`config.mk`:
```
export PLATFORM = ihp-sg13g2
export DESIGN_NAME = instr_encode_loader_flat
export DESIGN_NICKNAME = d
export VERILOG_FILES = /design/src/rtl/instr_encode_loader_pkg.sv /design/src/rtl/instr_encode_loader_if.sv /design/src/rtl/instr_field_pack.sv /design/src/rtl/instr_encode_loader.sv /design/src/flat_wrapper.sv
export SDC_FILE = /design/constraint.sdc
export NUM_CORES = 1
export LEC_CHECK = 0
export ABC_CLOCK_PERIOD_IN_PS = 3400
export BUFFER_PORTS_ARGS = -buffer_cell sg13g2_buf_2
export CORE_ASPECT_RATIO = 1.75
export CORE_MARGIN = 25
export CORE_UTILIZATION = 38
export DETAILED_ROUTE_END_ITERATION = 8
export HOLD_SLACK_MARGIN = 0.05
export PLACE_DENSITY_LB_ADDON = 0.08
export SYNTH_ARGS = -nofsm -noshare
export SYNTH_HDL_FRONTEND = slang
export SYNTH_SLANG_ARGS = --single-unit
```
`constraint.sdc`:
```
create_clock -name clk -period 3.4 [get_ports clk]
set_clock_uncertainty 0.2 [all_clocks]
set_input_delay 0.51 -clock clk [delete_from_list [all_inputs] [get_ports clk]]
set_output_delay 0.51 -clock clk [all_outputs]
set_load 0.005 [all_outputs]
```
`src/rtl/instr_encode_loader_pkg.sv`:
```
// Shared encodings for the instruction encode/load path: formats, opcodes,
// loader states, error codes and the field bundle fed to the packer.
package instr_encode_loader_pkg;

   typedef enum logic [1:0] {
      FMT_R   = 2'b00,
      FMT_I   = 2'b01,
      FMT_J   = 2'b10,
      FMT_ILL = 2'b11
   } fmt_e;

   typedef enum logic [2:0] {
      S_IDLE   = 3'd0,
      S_ACCEPT = 3'd1,
      S_WRITE  = 3'd2,
      S_DONE   = 3'd3,
      S_ERROR  = 3'd4
   } state_e;

   localparam logic [1:0] ERR_NONE     = 2'b00;
   localparam logic [1:0] ERR_ILLEGAL  = 2'b01;
   localparam logic [1:0] ERR_OVERFLOW = 2'b10;

   localparam logic [5:0] OP_SPECIAL = 6'b000000;
   localparam logic [5:0] OP_J       = 6'b000010;
   localparam logic [5:0] OP_JAL     = 6'b000011;

   typedef struct packed {
      fmt_e        fmt;
      logic [5:0]  op;
      logic [5:0]  funct;
      logic [4:0]  rs;
      logic [4:0]  rt;
      logic [4:0]  rd;
      logic [4:0]  shamt;
      logic [15:0] imm;
      logic [25:0] target;
   } instr_fields_t;

endpackage

```
`src/rtl/instr_encode_loader_if.sv`:
```
// Request channel and instruction-memory write port of the loader.
interface instr_encode_loader_if;
   logic        req_valid_i;
   logic        req_ready_o;
   logic [1:0]  req_fmt_i;
   logic [5:0]  req_op_i;
   logic [5:0]  req_funct_i;
   logic [4:0]  req_rs_i;
   logic [4:0]  req_rt_i;
   logic [4:0]  req_rd_i;
   logic [4:0]  req_shamt_i;
   logic [15:0] req_imm_i;
   logic [25:0] req_target_i;
   logic        req_last_i;
   logic        imem_wr_en_o;
   logic [31:0] imem_addr_o;
   logic [31:0] imem_data_o;
   logic        imem_ack_i;

   modport master (
      output req_valid_i, req_fmt_i, req_op_i, req_funct_i, req_rs_i, req_rt_i,
             req_rd_i, req_shamt_i, req_imm_i, req_target_i, req_last_i, imem_ack_i,
      input  req_ready_o, imem_wr_en_o, imem_addr_o, imem_data_o
   );

   modport slave (
      input  req_valid_i, req_fmt_i, req_op_i, req_funct_i, req_rs_i, req_rt_i,
             req_rd_i, req_shamt_i, req_imm_i, req_target_i, req_last_i, imem_ack_i,
      output req_ready_o, imem_wr_en_o, imem_addr_o, imem_data_o
   );
endinterface

```
`src/rtl/instr_field_pack.sv`:
```
// Combinational R/I/J packer with legality check; shared with the reference model.
module instr_field_pack
   import instr_encode_loader_pkg::*;
(
   input  instr_fields_t f,
   output logic [31:0]   word_o,
   output logic          legal_o
);

   always_comb begin
      word_o  = '0;
      legal_o = 1'b0;
      case (f.fmt)
         FMT_R: begin
            word_o  = {OP_SPECIAL, f.rs, f.rt, f.rd, f.shamt, f.funct};
            legal_o = 1'b1;
         end
         FMT_I: begin
            word_o  = {f.op, f.rs, f.rt, f.imm};
            // SPECIAL and the jump opcodes would be misdecoded as R/J words
            legal_o = !(f.op == OP_SPECIAL || f.op == OP_J || f.op == OP_JAL);
         end
         FMT_J: begin
            word_o  = {f.op, f.target};
            legal_o = (f.op == OP_J) || (f.op == OP_JAL);
         end
         default: ;
      endcase
   end

endmodule

```
`src/rtl/instr_encode_loader.sv`:
```
// Session FSM: accepts field requests, packs them, and writes consecutive
// words into instruction memory through an acknowledged port.
module instr_encode_loader
   import instr_encode_loader_pkg::*;
#(
   parameter int DEPTH = 1024
) (
   input  logic                       clk,
   input  logic                       reset,
   input  logic                       start_i,
   input  logic [31:0]                base_addr_i,
   instr_encode_loader_if.slave       bus,
   output logic                       busy_o,
   output logic                       done_o,
   output logic                       err_o,
   output logic [1:0]                 err_code_o,
   output logic [$clog2(DEPTH):0]     count_o
);

   localparam int CW = $clog2(DEPTH) + 1;
   localparam logic [CW-1:0] DEPTH_C = CW'(DEPTH);

   state_e        state;
   logic [31:0]   addr_q;
   logic [31:0]   word_q;
   logic          last_q;
   logic [CW-1:0] count_q;
   logic [1:0]    err_q;

   instr_fields_t fields;
   logic [31:0]   pack_word;
   logic          pack_legal;
   logic [CW-1:0] count_nxt;

   assign fields = '{
      fmt:    fmt_e'(bus.req_fmt_i),
      op:     bus.req_op_i,
      funct:  bus.req_funct_i,
      rs:     bus.req_rs_i,
      rt:     bus.req_rt_i,
      rd:     bus.req_rd_i,
      shamt:  bus.req_shamt_i,
      imm:    bus.req_imm_i,
      target: bus.req_target_i
   };

   instr_field_pack u_pack (
      .f       (fields),
      .word_o  (pack_word),
      .legal_o (pack_legal)
   );

   assign count_nxt = count_q + 1'b1;

   always_ff @(posedge clk) begin
      if (reset) begin
         state   <= S_IDLE;
         addr_q  <= '0;
         word_q  <= '0;
         last_q  <= 1'b0;
         count_q <= '0;
         err_q   <= ERR_NONE;
      end else begin
         case (state)
            S_IDLE, S_DONE, S_ERROR: begin
               if (start_i) begin
                  addr_q  <= {base_addr_i[31:2], 2'b00};
                  count_q <= '0;
                  err_q   <= ERR_NONE;
                  state   <= S_ACCEPT;
               end
            end
            S_ACCEPT: begin
               if (bus.req_valid_i) begin
                  if (pack_legal) begin
                     word_q <= pack_word;
                     last_q <= bus.req_last_i;
                     state  <= S_WRITE;
                  end else begin
                     err_q <= ERR_ILLEGAL;
                     state <= S_ERROR;
                  end
               end
            end
            S_WRITE: begin
               // addr/data stay frozen in word_q/addr_q until the memory acks
               if (bus.imem_ack_i) begin
                  count_q <= count_nxt;
                  addr_q  <= addr_q + 32'd4;
                  if (last_q) begin
                     state <= S_DONE;
                  end else if (count_nxt == DEPTH_C) begin
                     err_q <= ERR_OVERFLOW;
                     state <= S_ERROR;
                  end else begin
                     state <= S_ACCEPT;
                  end
               end
            end
            default: state <= S_IDLE;
         endcase
      end
   end

   // Outputs are pure decodes of registered state, never of req_* or ack.
   assign bus.req_ready_o  = (state == S_ACCEPT);
   assign bus.imem_wr_en_o = (state == S_WRITE);
   assign bus.imem_addr_o  = addr_q;
   assign bus.imem_data_o  = word_q;
   assign busy_o           = (state == S_ACCEPT) || (state == S_WRITE);
   assign done_o           = (state == S_DONE);
   assign err_o            = (state == S_ERROR);
   assign err_code_o       = err_q;
   assign count_o          = count_q;

endmodule

```
`src/flat_wrapper.sv`:
```
// flat-port wrapper written by rule: the top's interface ports become plain ports
module instr_encode_loader_flat import instr_encode_loader_pkg::*;
#(
   parameter int DEPTH = 1024
)
  (clk, reset, start_i, base_addr_i, busy_o, done_o, err_o, err_code_o, count_o, bus_req_valid_i, bus_req_fmt_i, bus_req_op_i, bus_req_funct_i, bus_req_rs_i, bus_req_rt_i, bus_req_rd_i, bus_req_shamt_i, bus_req_imm_i, bus_req_target_i, bus_req_last_i, bus_imem_ack_i, bus_req_ready_o, bus_imem_wr_en_o, bus_imem_addr_o, bus_imem_data_o);
  instr_encode_loader_if bus_i ();
  input  logic clk;
  input  logic reset;
  input  logic start_i;
  input  logic [31:0] base_addr_i;
  output logic busy_o;
  output logic done_o;
  output logic err_o;
  output logic [1:0] err_code_o;
  output logic [$clog2(DEPTH):0] count_o;
  input wire logic [$bits(bus_i.req_valid_i)-1:0] bus_req_valid_i;
  input wire logic [$bits(bus_i.req_fmt_i)-1:0] bus_req_fmt_i;
  input wire logic [$bits(bus_i.req_op_i)-1:0] bus_req_op_i;
  input wire logic [$bits(bus_i.req_funct_i)-1:0] bus_req_funct_i;
  input wire logic [$bits(bus_i.req_rs_i)-1:0] bus_req_rs_i;
  input wire logic [$bits(bus_i.req_rt_i)-1:0] bus_req_rt_i;
  input wire logic [$bits(bus_i.req_rd_i)-1:0] bus_req_rd_i;
  input wire logic [$bits(bus_i.req_shamt_i)-1:0] bus_req_shamt_i;
  input wire logic [$bits(bus_i.req_imm_i)-1:0] bus_req_imm_i;
  input wire logic [$bits(bus_i.req_target_i)-1:0] bus_req_target_i;
  input wire logic [$bits(bus_i.req_last_i)-1:0] bus_req_last_i;
  input wire logic [$bits(bus_i.imem_ack_i)-1:0] bus_imem_ack_i;
  output wire logic [$bits(bus_i.req_ready_o)-1:0] bus_req_ready_o;
  output wire logic [$bits(bus_i.imem_wr_en_o)-1:0] bus_imem_wr_en_o;
  output wire logic [$bits(bus_i.imem_addr_o)-1:0] bus_imem_addr_o;
  output wire logic [$bits(bus_i.imem_data_o)-1:0] bus_imem_data_o;
  assign bus_i.req_valid_i = bus_req_valid_i;
  assign bus_i.req_fmt_i = bus_req_fmt_i;
  assign bus_i.req_op_i = bus_req_op_i;
  assign bus_i.req_funct_i = bus_req_funct_i;
  assign bus_i.req_rs_i = bus_req_rs_i;
  assign bus_i.req_rt_i = bus_req_rt_i;
  assign bus_i.req_rd_i = bus_req_rd_i;
  assign bus_i.req_shamt_i = bus_req_shamt_i;
  assign bus_i.req_imm_i = bus_req_imm_i;
  assign bus_i.req_target_i = bus_req_target_i;
  assign bus_i.req_last_i = bus_req_last_i;
  assign bus_i.imem_ack_i = bus_imem_ack_i;
  assign bus_req_ready_o = bus_i.req_ready_o;
  assign bus_imem_wr_en_o = bus_i.imem_wr_en_o;
  assign bus_imem_addr_o = bus_i.imem_addr_o;
  assign bus_imem_data_o = bus_i.imem_data_o;
  instr_encode_loader #(.DEPTH(DEPTH)) u_core (.clk(clk), .reset(reset), .start_i(start_i), .base_addr_i(base_addr_i), .bus(bus_i), .busy_o(busy_o), .done_o(done_o), .err_o(err_o), .err_code_o(err_code_o), .count_o(count_o));
endmodule
```
==> results of run 1 <==
==> report_power, final <==
group / total [W] / internal (W) / switching [W]
clock: 0.00102 / 0.000704 / 0.000314
combinational: 0.000538 / 0.000226 / 0.000313
sequential: 0.00144 / 0.00138 / 0.0000616
==> area by class of cell <==
| class | count | area, um2 |
|---|---|---|
| inverters | 25 | 140 |
| fillers | 1534 | 12500 |
| tie cells | 81 | 588 |
| clock buffers | 17 | 749 |
| flip-flops and latches | 79 | 3870 |
| clock inverters | 1 | 5.44 |
| repair buffers | 261 | 2240 |
| multi-input cells | 486 | 4830 |
==> stage by stage <==
| step | power, W | hold slack (ps) | utilization (%) | instances |
|---|---|---|---|---|
| after floorplan | 0.00179 | 76.6 | - | 741 |
| after global placement | 0.00198 | 80.0 | 46.8 | 932 |
| after detailed placement | 0.00199 | 83.0 | 46.8 | 932 |
| after CTS | 0.00302 | 91.2 | 49.8 | 950 |
| after global routing | 0.00313 | 97.0 | 49.8 | 950 |
| final | 0.00300 | 89.4 | 49.8 | 950 |
==> state kept, by name, summed over array words and instances (netlist names) <==
register,count
u_core.last_q,1
u_core.bus.imem_addr_o,30
u_core.err_code_o,2
u_core.count_o,11
u_core.bus.imem_data_o,32
u_core.state,3
==> worst paths after layout <==
check	cells past startpoint	slack, ps	startpoint	endpoint
hold / removal	2	90	u_core.bus.imem_data_o[0]$_SDFFE_PP0P_	u_core.bus.imem_data_o[0]$_SDFFE_PP0P_
setup / recovery	10	1350	u_core.state[2]$_SDFFE_PP0P_	u_core.bus.imem_addr_o[3]$_SDFFE_PP0P_
setup reg to reg	10	1350	u_core.state[2]$_SDFFE_PP0P_	u_core.bus.imem_addr_o[3]$_SDFFE_PP0P_
hold reg to reg	2	90	u_core.bus.imem_data_o[0]$_SDFFE_PP0P_	u_core.bus.imem_data_o[0]$_SDFFE_PP0P_
==> logic make-up after synthesis <==
family	synth area share, %
compound gates	20.6
buf+inv	9.92
flops	40.0
mux	2.27
other cells	0.150
simple gates	27.0
==> worst max-delay path, cell delays in order, from the launching register on <==
cell and delay, ps:
dfrbpq_1 260, buf_1 230, inv_1 180, nand2_2 80, buf_1 190, buf_1 210, buf_1 170, buf_1 170
nand2_1 80, a21o_1 110, a21oi_1 60
==> routing by layer <==
layer   up-vias  GRT usage, %
Metal5        -             0
Metal4        0         0.258
Metal3      141          13.4
Metal2     2658          20.8
Metal1     2927             -
==> cells in the final DEF (no fill, tap or decap), drive strengths merged, types with 25 or more instances in the layout <==
cell and n:
tiehi 79, nor3 60, o21ai 56, nor2 42, buf 278, and2 25
dfrbpq 79, a21oi 96, inv 26, nand2 38
==> summary.txt, run 1 <==
Critical path
  – Critical Path Fanout Max: 8
  – Setup CP Type: reg -> reg
  – Critical Path End Type: register
  – Crit path DAT: 2020 ps
  – Worst EP required: 3370 ps
  – Crit path launch type: register

Logic synthesis
  – Seq/Total Area, Yosys: 40.0%
  – Synth area leader: dfrbpq_1
  – Synthesis-stage register bit count: 79
  – Ranking of synthesized cells by area: dfrbpq_1 40%, a21oi_1 8.8%, nor3_1 5.6%, o21ai_1 5.2%, nor2_1 3.1%
  – Yosys cell types: 37
  – Most frequent cell after synthesis: a21oi_1
  – Yosys warning count: 1
  – Syn Inst Count: 662
  – Synthesized cell area: 0.00968 mm2
  – Post-synth top cells: 94 x a21oi_1, 79 x dfrbpq_1, 60 x nor3_1, 56 x o21ai_1, 41 x nor2_1
  – Synth top area share: 40.0%
  – Top_reg_cell synth: dfrbpq_1
  – Syn Area/Cell: 14.6 um2

Route
  – Metal3 WL: 12800 um
  – DR vias: 5726
  – Final wirelength: 28300 um
  – Via density: 6.03
  – 1st-iter DRT viols: 293
  – Drt wl/cell: 29.8 um
  – Routed Antenna Nets: 0
  – Final routed DRC violation total: 0
  – Pre-Repair DR Iteration Count: 4
  – Metal2 WL: 14600 um
  – Routed length on Metal4: 869 um
  – Uppermost layer routed: Metal4

STA
  – Max Slew Vio Count: 0
  – Final setup margin: 1350 ps
  – Min Clock Period, post-route: 2050 ps
  – Worst slew pin tran: 767 ps
  – Fin crit share: 60.3%
  – Setup repair after global routing missed its margin: false
  – Relative slew slack: 69.4%
  – Fmax: 488 MHz
  – Final hold viol count: 0
  – Setup TNS: 0 ps
  – Final setup fails: 0
  – Max-fanout violation count: 1

Clock tree
  – Post-CTS setup buffer count: 0
  – CTS root buf: buf_8
  – TritonCTS Buffers: 17
  – Clock buffer depth: 2
  – CTS H-Tree Depth: 4
  – Reg clk slew, reported paths: 30 ps
  – CTS tree: done
  – Hold Buf Count CTS: 0
  – Clock sinks: 79
  – Resized cells post-CTS: 0
  – Worst-skew pair later-pin latency: 300 ps

Floorplanning
  – FP Rows: 55
  – Tap cell count: 0
  – Num ports: 196
  – Full die area: 0.0446 mm2
  – Die W: 171 um
  – Floorplan core area: 0.0249 mm2
  – Initial Utilization: 38.8%
  – Die Y: 261 um

Flow run
  – # Max-Cap Violations: 0

GRT
  – Gr usage total: 8.44%
  – Total grt overflow: 0
  – Vias in the first global route: 5794
  – Initial antenna violation count: 0
  – Global-route wire length before repair: 41800 um
  – Largest net degree at the start of global routing: 17

Place
  – Placed cell areas: 0.0117 mm2
  – GPL Wtd Cong: 0.617
  – DP Wirelength: 23600 um
  – Port Buffers: 191
  – Pre-CTS setup slack: 1150 ps

Power
  – Peak VDD IR: 0.00955 V
  – Power Dens Cells: 241 mW/mm2
  – Pleak: 836 nW

Cells and area
  – Area Growth Syn to Fin: 28.4%
  – Share of cells above drive strength 1: 23.4%
  – Post-Layout Inst Area: 0.0124 mm2
  – # diodes: 0
  – Layout Nets: 1065

Run status
  – Outcome: finished, violations left
  – Violated checks: max-fanout violations

Hold path
  – Hold WC Path Type: reg -> reg
(Power assumes the default switching activity.)
==> inputs of run 2 (changes only) <==
ABC_AREA = 1   (was not set)
ABC_CLOCK_PERIOD_IN_PS = 1700   (was 3400)
clock period = 1.7 ns   (was 3.4 ns; I/O delays follow)
==> summary.txt, run 2 <==
Clock tree
  – Reg clk slew, reported paths: 30 ps (about the same)
  – Clock buffer depth: 2 (unchanged)
  – Clock sinks: 79 (unchanged)
  – CTS tree: done
  – Worst-skew pair later-pin latency: 290 ps (about the same)
  – CTS H-Tree Depth: 4 (unchanged)
  – CTS root buf: buf_8
  – TritonCTS Buffers: 17 (unchanged)

Critical path
  – Crit path DAT: 2380 ps (+360 ps)
  – Critical Path Fanout Max: 7 (-1)
  – Critical Path End Type: register
  – Worst EP required: 1670 ps (-1700 ps)
  – Crit path launch type: register
  – Setup CP Type: reg -> reg

Cells and area
  – Share of cells above drive strength 1: 27.9% (+4.6 points)
  – Most frequent cells in the layout: 211 x buf_2, 156 x buf_1, 86 x a21oi_1, 86 x dlygate4sd3_1, 79 x tiehi
  – Non-Filler Instances: 1060 (+12%)
  – Commonest non-fill, non-tap cell in the layout: buf_2
  – Area Growth Syn to Fin: 72.7%
  – # diodes: 0 (unchanged)
  – Max reg flops: 32 (unchanged)
  – Layout Nets: 1161 (+9.0%)

Place
  – DP Wirelength: 19400 um (-18%)
  – Port Buffers: 191 (unchanged)
  – GPL Wtd Cong: 0.597 (-3.3%)
  – Pre-CTS setup slack: -651 ps (-1800 ps)
  – Placed Instances: 884 (-5.2%)

Logic synthesis
  – Syn Area/Cell: 14.8 um2 (+1.1%)
  – Top_reg_cell synth: dfrbpq_1
  – Synth area leader: dfrbpq_1
  – Post-synth top cells: 93 x a21oi_1, 79 x dfrbpq_1, 66 x o21ai_1, 57 x nand2_1, 47 x inv_1
  – Most frequent cell after synthesis: a21oi_1
  – Synthesis-stage register bit count: 79 (unchanged)
  – Yosys warning count: 1 (unchanged)
  – Seq/Total Area, Yosys: 48.4% (+8.4 points)
  – Synth top area share: 48.4% (+8.4 points)
  – Synthesized cell area: 0.00800 mm2 (-17%)
  – Ranking of synthesized cells by area: dfrbpq_1 48%, a21oi_1 11%, o21ai_1 7.5%, nand2_1 5.2%, a221oi_1 4.5%
  – Syn Inst Count: 541 (-18%)
  – Yosys cell types: 29 (-22%)

Floorplanning
  – Initial Utilization: 38.8% (about the same)
  – Die W: 160 um (-6.4%)
  – Die Y: 242 um (-7.4%)
  – Full die area: 0.0386 mm2 (-13%)
  – Num ports: 196 (unchanged)
  – FP Rows: 50 (-9.1%)
  – Floorplan core area: 0.0206 mm2 (-17%)
  – Tap cell count: 0 (unchanged)

STA
  – Final setup margin: -713 ps (-2060 ps)
  – Relative slew slack: 87.3% (+18 points)
  – Hold_ws: 70.9 ps (-18.5 ps)
  – Max-fanout violation count: 1 (unchanged)
  – Final hold viol count: 0 (unchanged)
  – Fin crit share: 142% (+82 points)
  – Setup repair after global routing missed its margin: true
  – Final setup fails: 22 (+22)
  – Max Slew Vio Count: 0 (unchanged)
  – Min Clock Period, post-route: 2410 ps (+364 ps)
  – Fmax: 414 MHz (-15%)
  – Worst slew pin tran: 318 ps (-449 ps)

Power
  – Pleak: 529 nW (-37%)
  – Power Dens Cells: 591 mW/mm2 (+140%)
  – Peak VDD IR: 0.0106 V (+11%)

GRT
  – Metal4 GRT Util: 0.502% (+0.24 points)
  – Total grt overflow: 0 (unchanged)
  – Vias in the first global route: 5618 (-3.0%)
  – Top Usage Layer GRT: Metal2
  – Global-route wire length before repair: 39500 um (-5.3%)
  – Grt Metal2 use: 22.9% (+2.1 points)
  – Largest net degree at the start of global routing: 17 (unchanged)
  – Global-route Metal3 utilization: 14.0% (+0.59 points)
  – Gr usage total: 9.08% (+0.64 points)
  – Initial antenna violation count: 0 (unchanged)

Route
  – Routed Antenna Nets: 0 (unchanged)
  – Drt wl/cell: 24.1 um (-19%)
  – DR vias: 5437 (-5.0%)
  – Pre-Repair DR Iteration Count: 4 (unchanged)
  – Via density: 5.13 (-15%)
  – 1st-iter DRT viols: 353 (+20%)
  – Final routed DRC violation total: 0 (unchanged)
  – Final wirelength: 25600 um (-9.7%)

Run status
  – Outcome: finished, violations left
  – Violated checks: max-fanout violations, negative setup slack

Flow run
  – # Max-Cap Violations: 0 (unchanged)

Hold path
  – Hold WC Path Type: in -> reg
-- run 2: changes by cell type in the layout (fill, tap and decap cells not counted), moves of 12 or more --
cell,previous run,this run
a221oi_1,8,25
and2_1,25,0
dlygate4sd3_1,0,86
nand4_1,23,6
a22oi_1,23,11
and3_1,13,0
nor2_1,41,20
buf_2,191,211
nor2b_1,4,21
nand2_2,2,19
buf_1,70,156
inv_1,24,37
nor3_1,60,11
-- run 2: cells by family (layout without fill, tap and decap cells) --
kind of cell	Yosys count	in the layout	share of synthesized area, %
and+or+nand+nor	152	152	16.2
xor gates and xnor gates	8	8	1.45
buffers and inverters	89	529	7.08
AOI/OAI and AO/OA	211	211	26.7
other	2	81	0.182
DFF	79	79	48.4
-- run 2: timing repair --
action,CTS,global route
pin swaps,6,15
setup buffers,65,19
hold buffers,86,0
gates resized for setup,17,23
endpoints found under the hold margin,61,0
endpoints found under the setup margin,21,46
-- run 2: worst max-delay path, cell delays in order (launching register included) --
cell	delay [ps]
dfrbpq_2	190
nand2_2	60
nor3_2	110
nand4_1	170
nor3_2	110
nand4_1	180
nor3_2	110
nand4_1	130
buf_2	110
nor3_2	100
nand4_1	110
buf_2	110
nor3_2	100
buf_8	110
nand2_2	50
buf_1	70
nor2b_1	70
o21ai_1	100
a21oi_1	90
-- run 2: area by class of cell --
| cell class | count | area (um2) |
|---|---|---|
| clock buffers | 31 | 851 |
| fillers | 1050 | 6780 |
| tie cells | 81 | 588 |
| multi-input cells | 371 | 3670 |
| clock inverters | 1 | 5.44 |
| repair buffers | 448 | 4520 |
| inverters | 49 | 294 |
| flip-flops and latches | 79 | 3880 |
-- run 2: path summary, 6_finish.rpt --
path,start,to,slack (ps),depth (start not counted)
max,u_core.bus.imem_addr_o[2]$_SDFFE_PP0P_,u_core.bus.imem_addr_o[27]$_SDFFE_PP0P_,-710,18
max reg2reg,u_core.bus.imem_addr_o[2]$_SDFFE_PP0P_,u_core.bus.imem_addr_o[27]$_SDFFE_PP0P_,-710,18
min,base_addr_i[15],u_core.bus.imem_addr_o[15]$_SDFFE_PP0P_,70,4
min reg2reg,u_core.count_o[4]$_SDFFE_PP0P_,u_core.count_o[4]$_SDFFE_PP0P_,120,2
-- run 2: per-stage QoR --
stage	TNS (ps)	utilization (%)	area, um2	total power [W]
floorplan	-7100	-	8620	0.00463
global placement	-5620	53.2	10900	0.00568
detailed placement	-6880	53.2	10900	0.00572
CTS	-7480	66.8	13800	0.00810
global route	-12840	67.1	13800	0.00863
finish	-8170	67.1	13800	0.00816
-- run 2: where the power goes --
part / internal (W) / switching, W
registers: 0.00316 / 0.000208
logic: 0.00122 / 0.00145
clock network: 0.00150 / 0.000634
total: 0.00587 / 0.00229
-- run 2: routing by layer --
metal	vias up	routed length, um
Metal4	0	880
Metal1	2893	-
Metal3	111	11600
Metal2	2433	13100
Metal5	-	0
==> inputs of run 3 (changes only) <==
BUFFER_PORTS_ARGS = not set   (was -buffer_cell sg13g2_buf_2)
DONT_BUFFER_PORTS = 1   (was not set)
==> summary.txt, run 3 (synthesis gave the netlist of run 2 again) <==
Clock tree
  – Reg clk slew, reported paths: 30 ps (about the same)
  – Hold Buf Count CTS: 61 (-29%)
  – CTS root buf: buf_8
  – Clock buffer depth: 2 (unchanged)
  – Worst-skew pair later-pin latency: 300 ps (about the same)
  – CTS tree: done
  – Clock sinks: 79 (unchanged)
  – TritonCTS Buffers: 17 (unchanged)
  – CTS H-Tree Depth: 4 (unchanged)

STA
  – Relative slew slack: 87.5% (+0.23 points)
  – Min Clock Period, post-route: 2310 ps (-103 ps)
  – Fin crit share: 136% (-6.1 points)
  – Final hold viol count: 42 (+42)
  – Final setup margin: -610 ps (+103 ps)
  – Final setup fails: 25 (+14%)
  – Setup repair after global routing missed its margin: true
  – Max-fanout violation count: 1 (unchanged)
  – Fmax: 433 MHz (+4.5%)
  – Hold_ws: -191 ps (-262 ps)
  – Setup TNS: -8140 ps (+25.2 ps)
  – Worst slew pin tran: 312 ps (-5.69 ps)
  – Max Slew Vio Count: 0 (unchanged)

Hold path
  – Hold WC Path Type: in -> reg

Flow run
  – # Max-Cap Violations: 0 (unchanged)

Critical path
  – Crit path DAT: 2290 ps (-90 ps)
  – Reg-to-reg setup timing slack: -610 ps (+100 ps)
  – Critical Path End Type: register
  – Crit path launch type: register
  – FF-to-FF Start: u_core.bus.imem_addr_o[3]$_SDFFE_PP0P_
  – Worst r2r dst: u_core.bus.imem_addr_o[30]$_SDFFE_PP0P_
  – Crit path from: u_core.bus.imem_addr_o[3]$_SDFFE_PP0P_
  – Setup CP Type: reg -> reg
  – Worst-case reg-to-reg path depth: 17 (-1)
  – Crit path to: u_core.bus.imem_addr_o[30]$_SDFFE_PP0P_
  – Critical Path Fanout Max: 8 (+1)
  – Worst EP required: 1670 ps (about the same)

GRT
  – Vias in the first global route: 4860 (-13%)
  – Global-route wire length before repair: 36900 um (-6.6%)
  – Total grt overflow: 0 (unchanged)
  – Initial antenna violation count: 0 (unchanged)
  – Largest net degree at the start of global routing: 44 (+27)
  – Gr usage total: 8.67% (-0.40 points)

Floorplanning
  – Floorplan core area: 0.0206 mm2 (unchanged)
  – Die W: 160 um (unchanged)
  – Die Y: 242 um (unchanged)
  – Tap cell count: 0 (unchanged)
  – Num ports: 196 (unchanged)
  – Full die area: 0.0386 mm2 (unchanged)
  – FP Rows: 50 (unchanged)
  – Initial Utilization: 38.8% (unchanged)

Place
  – Pre-CTS setup slack: -565 ps (+85.6 ps)
  – GPL Wtd Cong: 0.595 (-0.39%)
  – DP Wirelength: 18200 um (-6.1%)
  – Port Buffers: 0 (-100%)

Run status
  – Violated checks: negative hold slack, max-fanout violations, negative setup slack
  – Outcome: finished, violations left

Cells and area
  – Register area: 0.00388 mm2 (unchanged)
  – Layout filler cell count: 1114 (+6.1%)
  – # diodes: 0 (unchanged)
  – Area of the multi-input gates: 0.00373 mm2 (+1.5%)
  – Most frequent cells in the layout: 195 x buf_1, 79 x tiehi, 78 x a21oi_1
  – Max reg flops: 32 (unchanged)
  – Area Growth Syn to Fin: 50.4%
  – Commonest non-fill, non-tap cell in the layout: buf_1
  – Layout Nets: 983 (-15%)
  – Share of cells above drive strength 1: 12.6% (-15 points)

Route
  – Final wirelength: 24600 um (-4.0%)
  – 1st-iter DRT viols: 311 (-12%)
  – Drt wl/cell: 27.8 um (+15%)
  – Via density: 5.54 (+8.0%)
  – Pre-Repair DR Iteration Count: 4 (unchanged)
  – Final routed DRC violation total: 0 (unchanged)
  – DR vias: 4885 (-10%)
  – Routed Antenna Nets: 0 (unchanged)

Power
  – Power Dens Cells: 649 mW/mm2 (+9.8%)
  – Peak VDD IR: 0.0127 V (+20%)
  – Pleak: 617 nW (+17%)
==> run 3: cell count changes in the layout (fill, tap and decap cells not counted), sizes merged <==
cell	before	now
buf	393	240
dlygate4sd3	86	61
==> run 3: through the flow <==
step,cell area [um2],hold slack (ps),std cells,utilization (%),power (W)
detailed placement,9210,121,694,44.7,0.00540
global route,12000,-207,882,58.4,0.00825
floorplan,8620,82.9,620,-,0.00463
finish,12000,-191,882,58.4,0.00781
CTS,12000,-183,908,58.4,0.00775
global placement,9210,123,694,44.7,0.00537
==> run 3: layout make-up <==
type                       instances  share of cell area [%]
sequential                        79                    32.3
multi-input combinational        371                    31.0
timing repair buffer             270                    22.3
clock buffer                      31                    7.07
tie                               81                    4.89
inverter                          49                    2.44
clock inverter                     1                  0.0452
==> run 3: routing by layer <==
| metal | up-vias | wire, um | global-route usage, % |
|---|---|---|---|
| Metal4 | 0 | 700 | 0.280 |
| Metal2 | 2214 | 12600 | 21.9 |
| Metal1 | 2536 | - | - |
| Metal5 | - | 0 | 0 |
| Metal3 | 135 | 11300 | 13.5 |
==> run 3: report_power, final <==
| part | switching [W] | total [W] | internal, W |
|---|---|---|---|
| Sequential | 0.000259 | 0.00342 | 0.00316 |
| Clock | 0.000651 | 0.00215 | 0.00150 |
| Combinational | 0.00133 | 0.00224 | 0.000907 |
| Total | 0.00224 | 0.00781 | 0.00556 |
==> run 3: worst min-delay path by stage <==
stage / depth (start not counted) / to / slack, ps / from
after global placement: 2 / u_core.last_q$_SDFFE_PP0P_ / 120 / u_core.last_q$_SDFFE_PP0P_
after detailed placement: 2 / u_core.last_q$_SDFFE_PP0P_ / 120 / u_core.last_q$_SDFFE_PP0P_
after floorplan: 2 / u_core.last_q$_SDFFE_PP0P_ / 80 / u_core.last_q$_SDFFE_PP0P_
after global routing: 1 / u_core.bus.imem_addr_o[20]$_SDFFE_PP0P_ / -210 / reset
final: 1 / u_core.bus.imem_addr_o[20]$_SDFFE_PP0P_ / -190 / reset
after CTS: 1 / u_core.bus.imem_addr_o[30]$_SDFFE_PP0P_ / -180 / reset
==> run 3: timing repair <==
action                                 in CTS  in global routing
setup endpoints to repair                  20                 44
endpoints found under the hold margin      77                 42
pin swaps                                   4                 15
gates cloned                                0                  0
gates resized for setup                    19                 42
setup buffers                             121                 19
==> run 3: critical path, stage by stage, from the launching register on <==
cell	delay (ps)
dfrbpq_2	190
nand2_2	60
nor3_2	90
nand4_1	160
nor3_2	110
nand4_1	160
nor3_2	130
nand4_1	150
buf_2	120
nor3_2	120
nand4_1	160
nor3_2	120
buf_8	120
nand2_2	50
nor2_1	60
nand3b_1	90
nand2b_2	60
a21oi_2	60
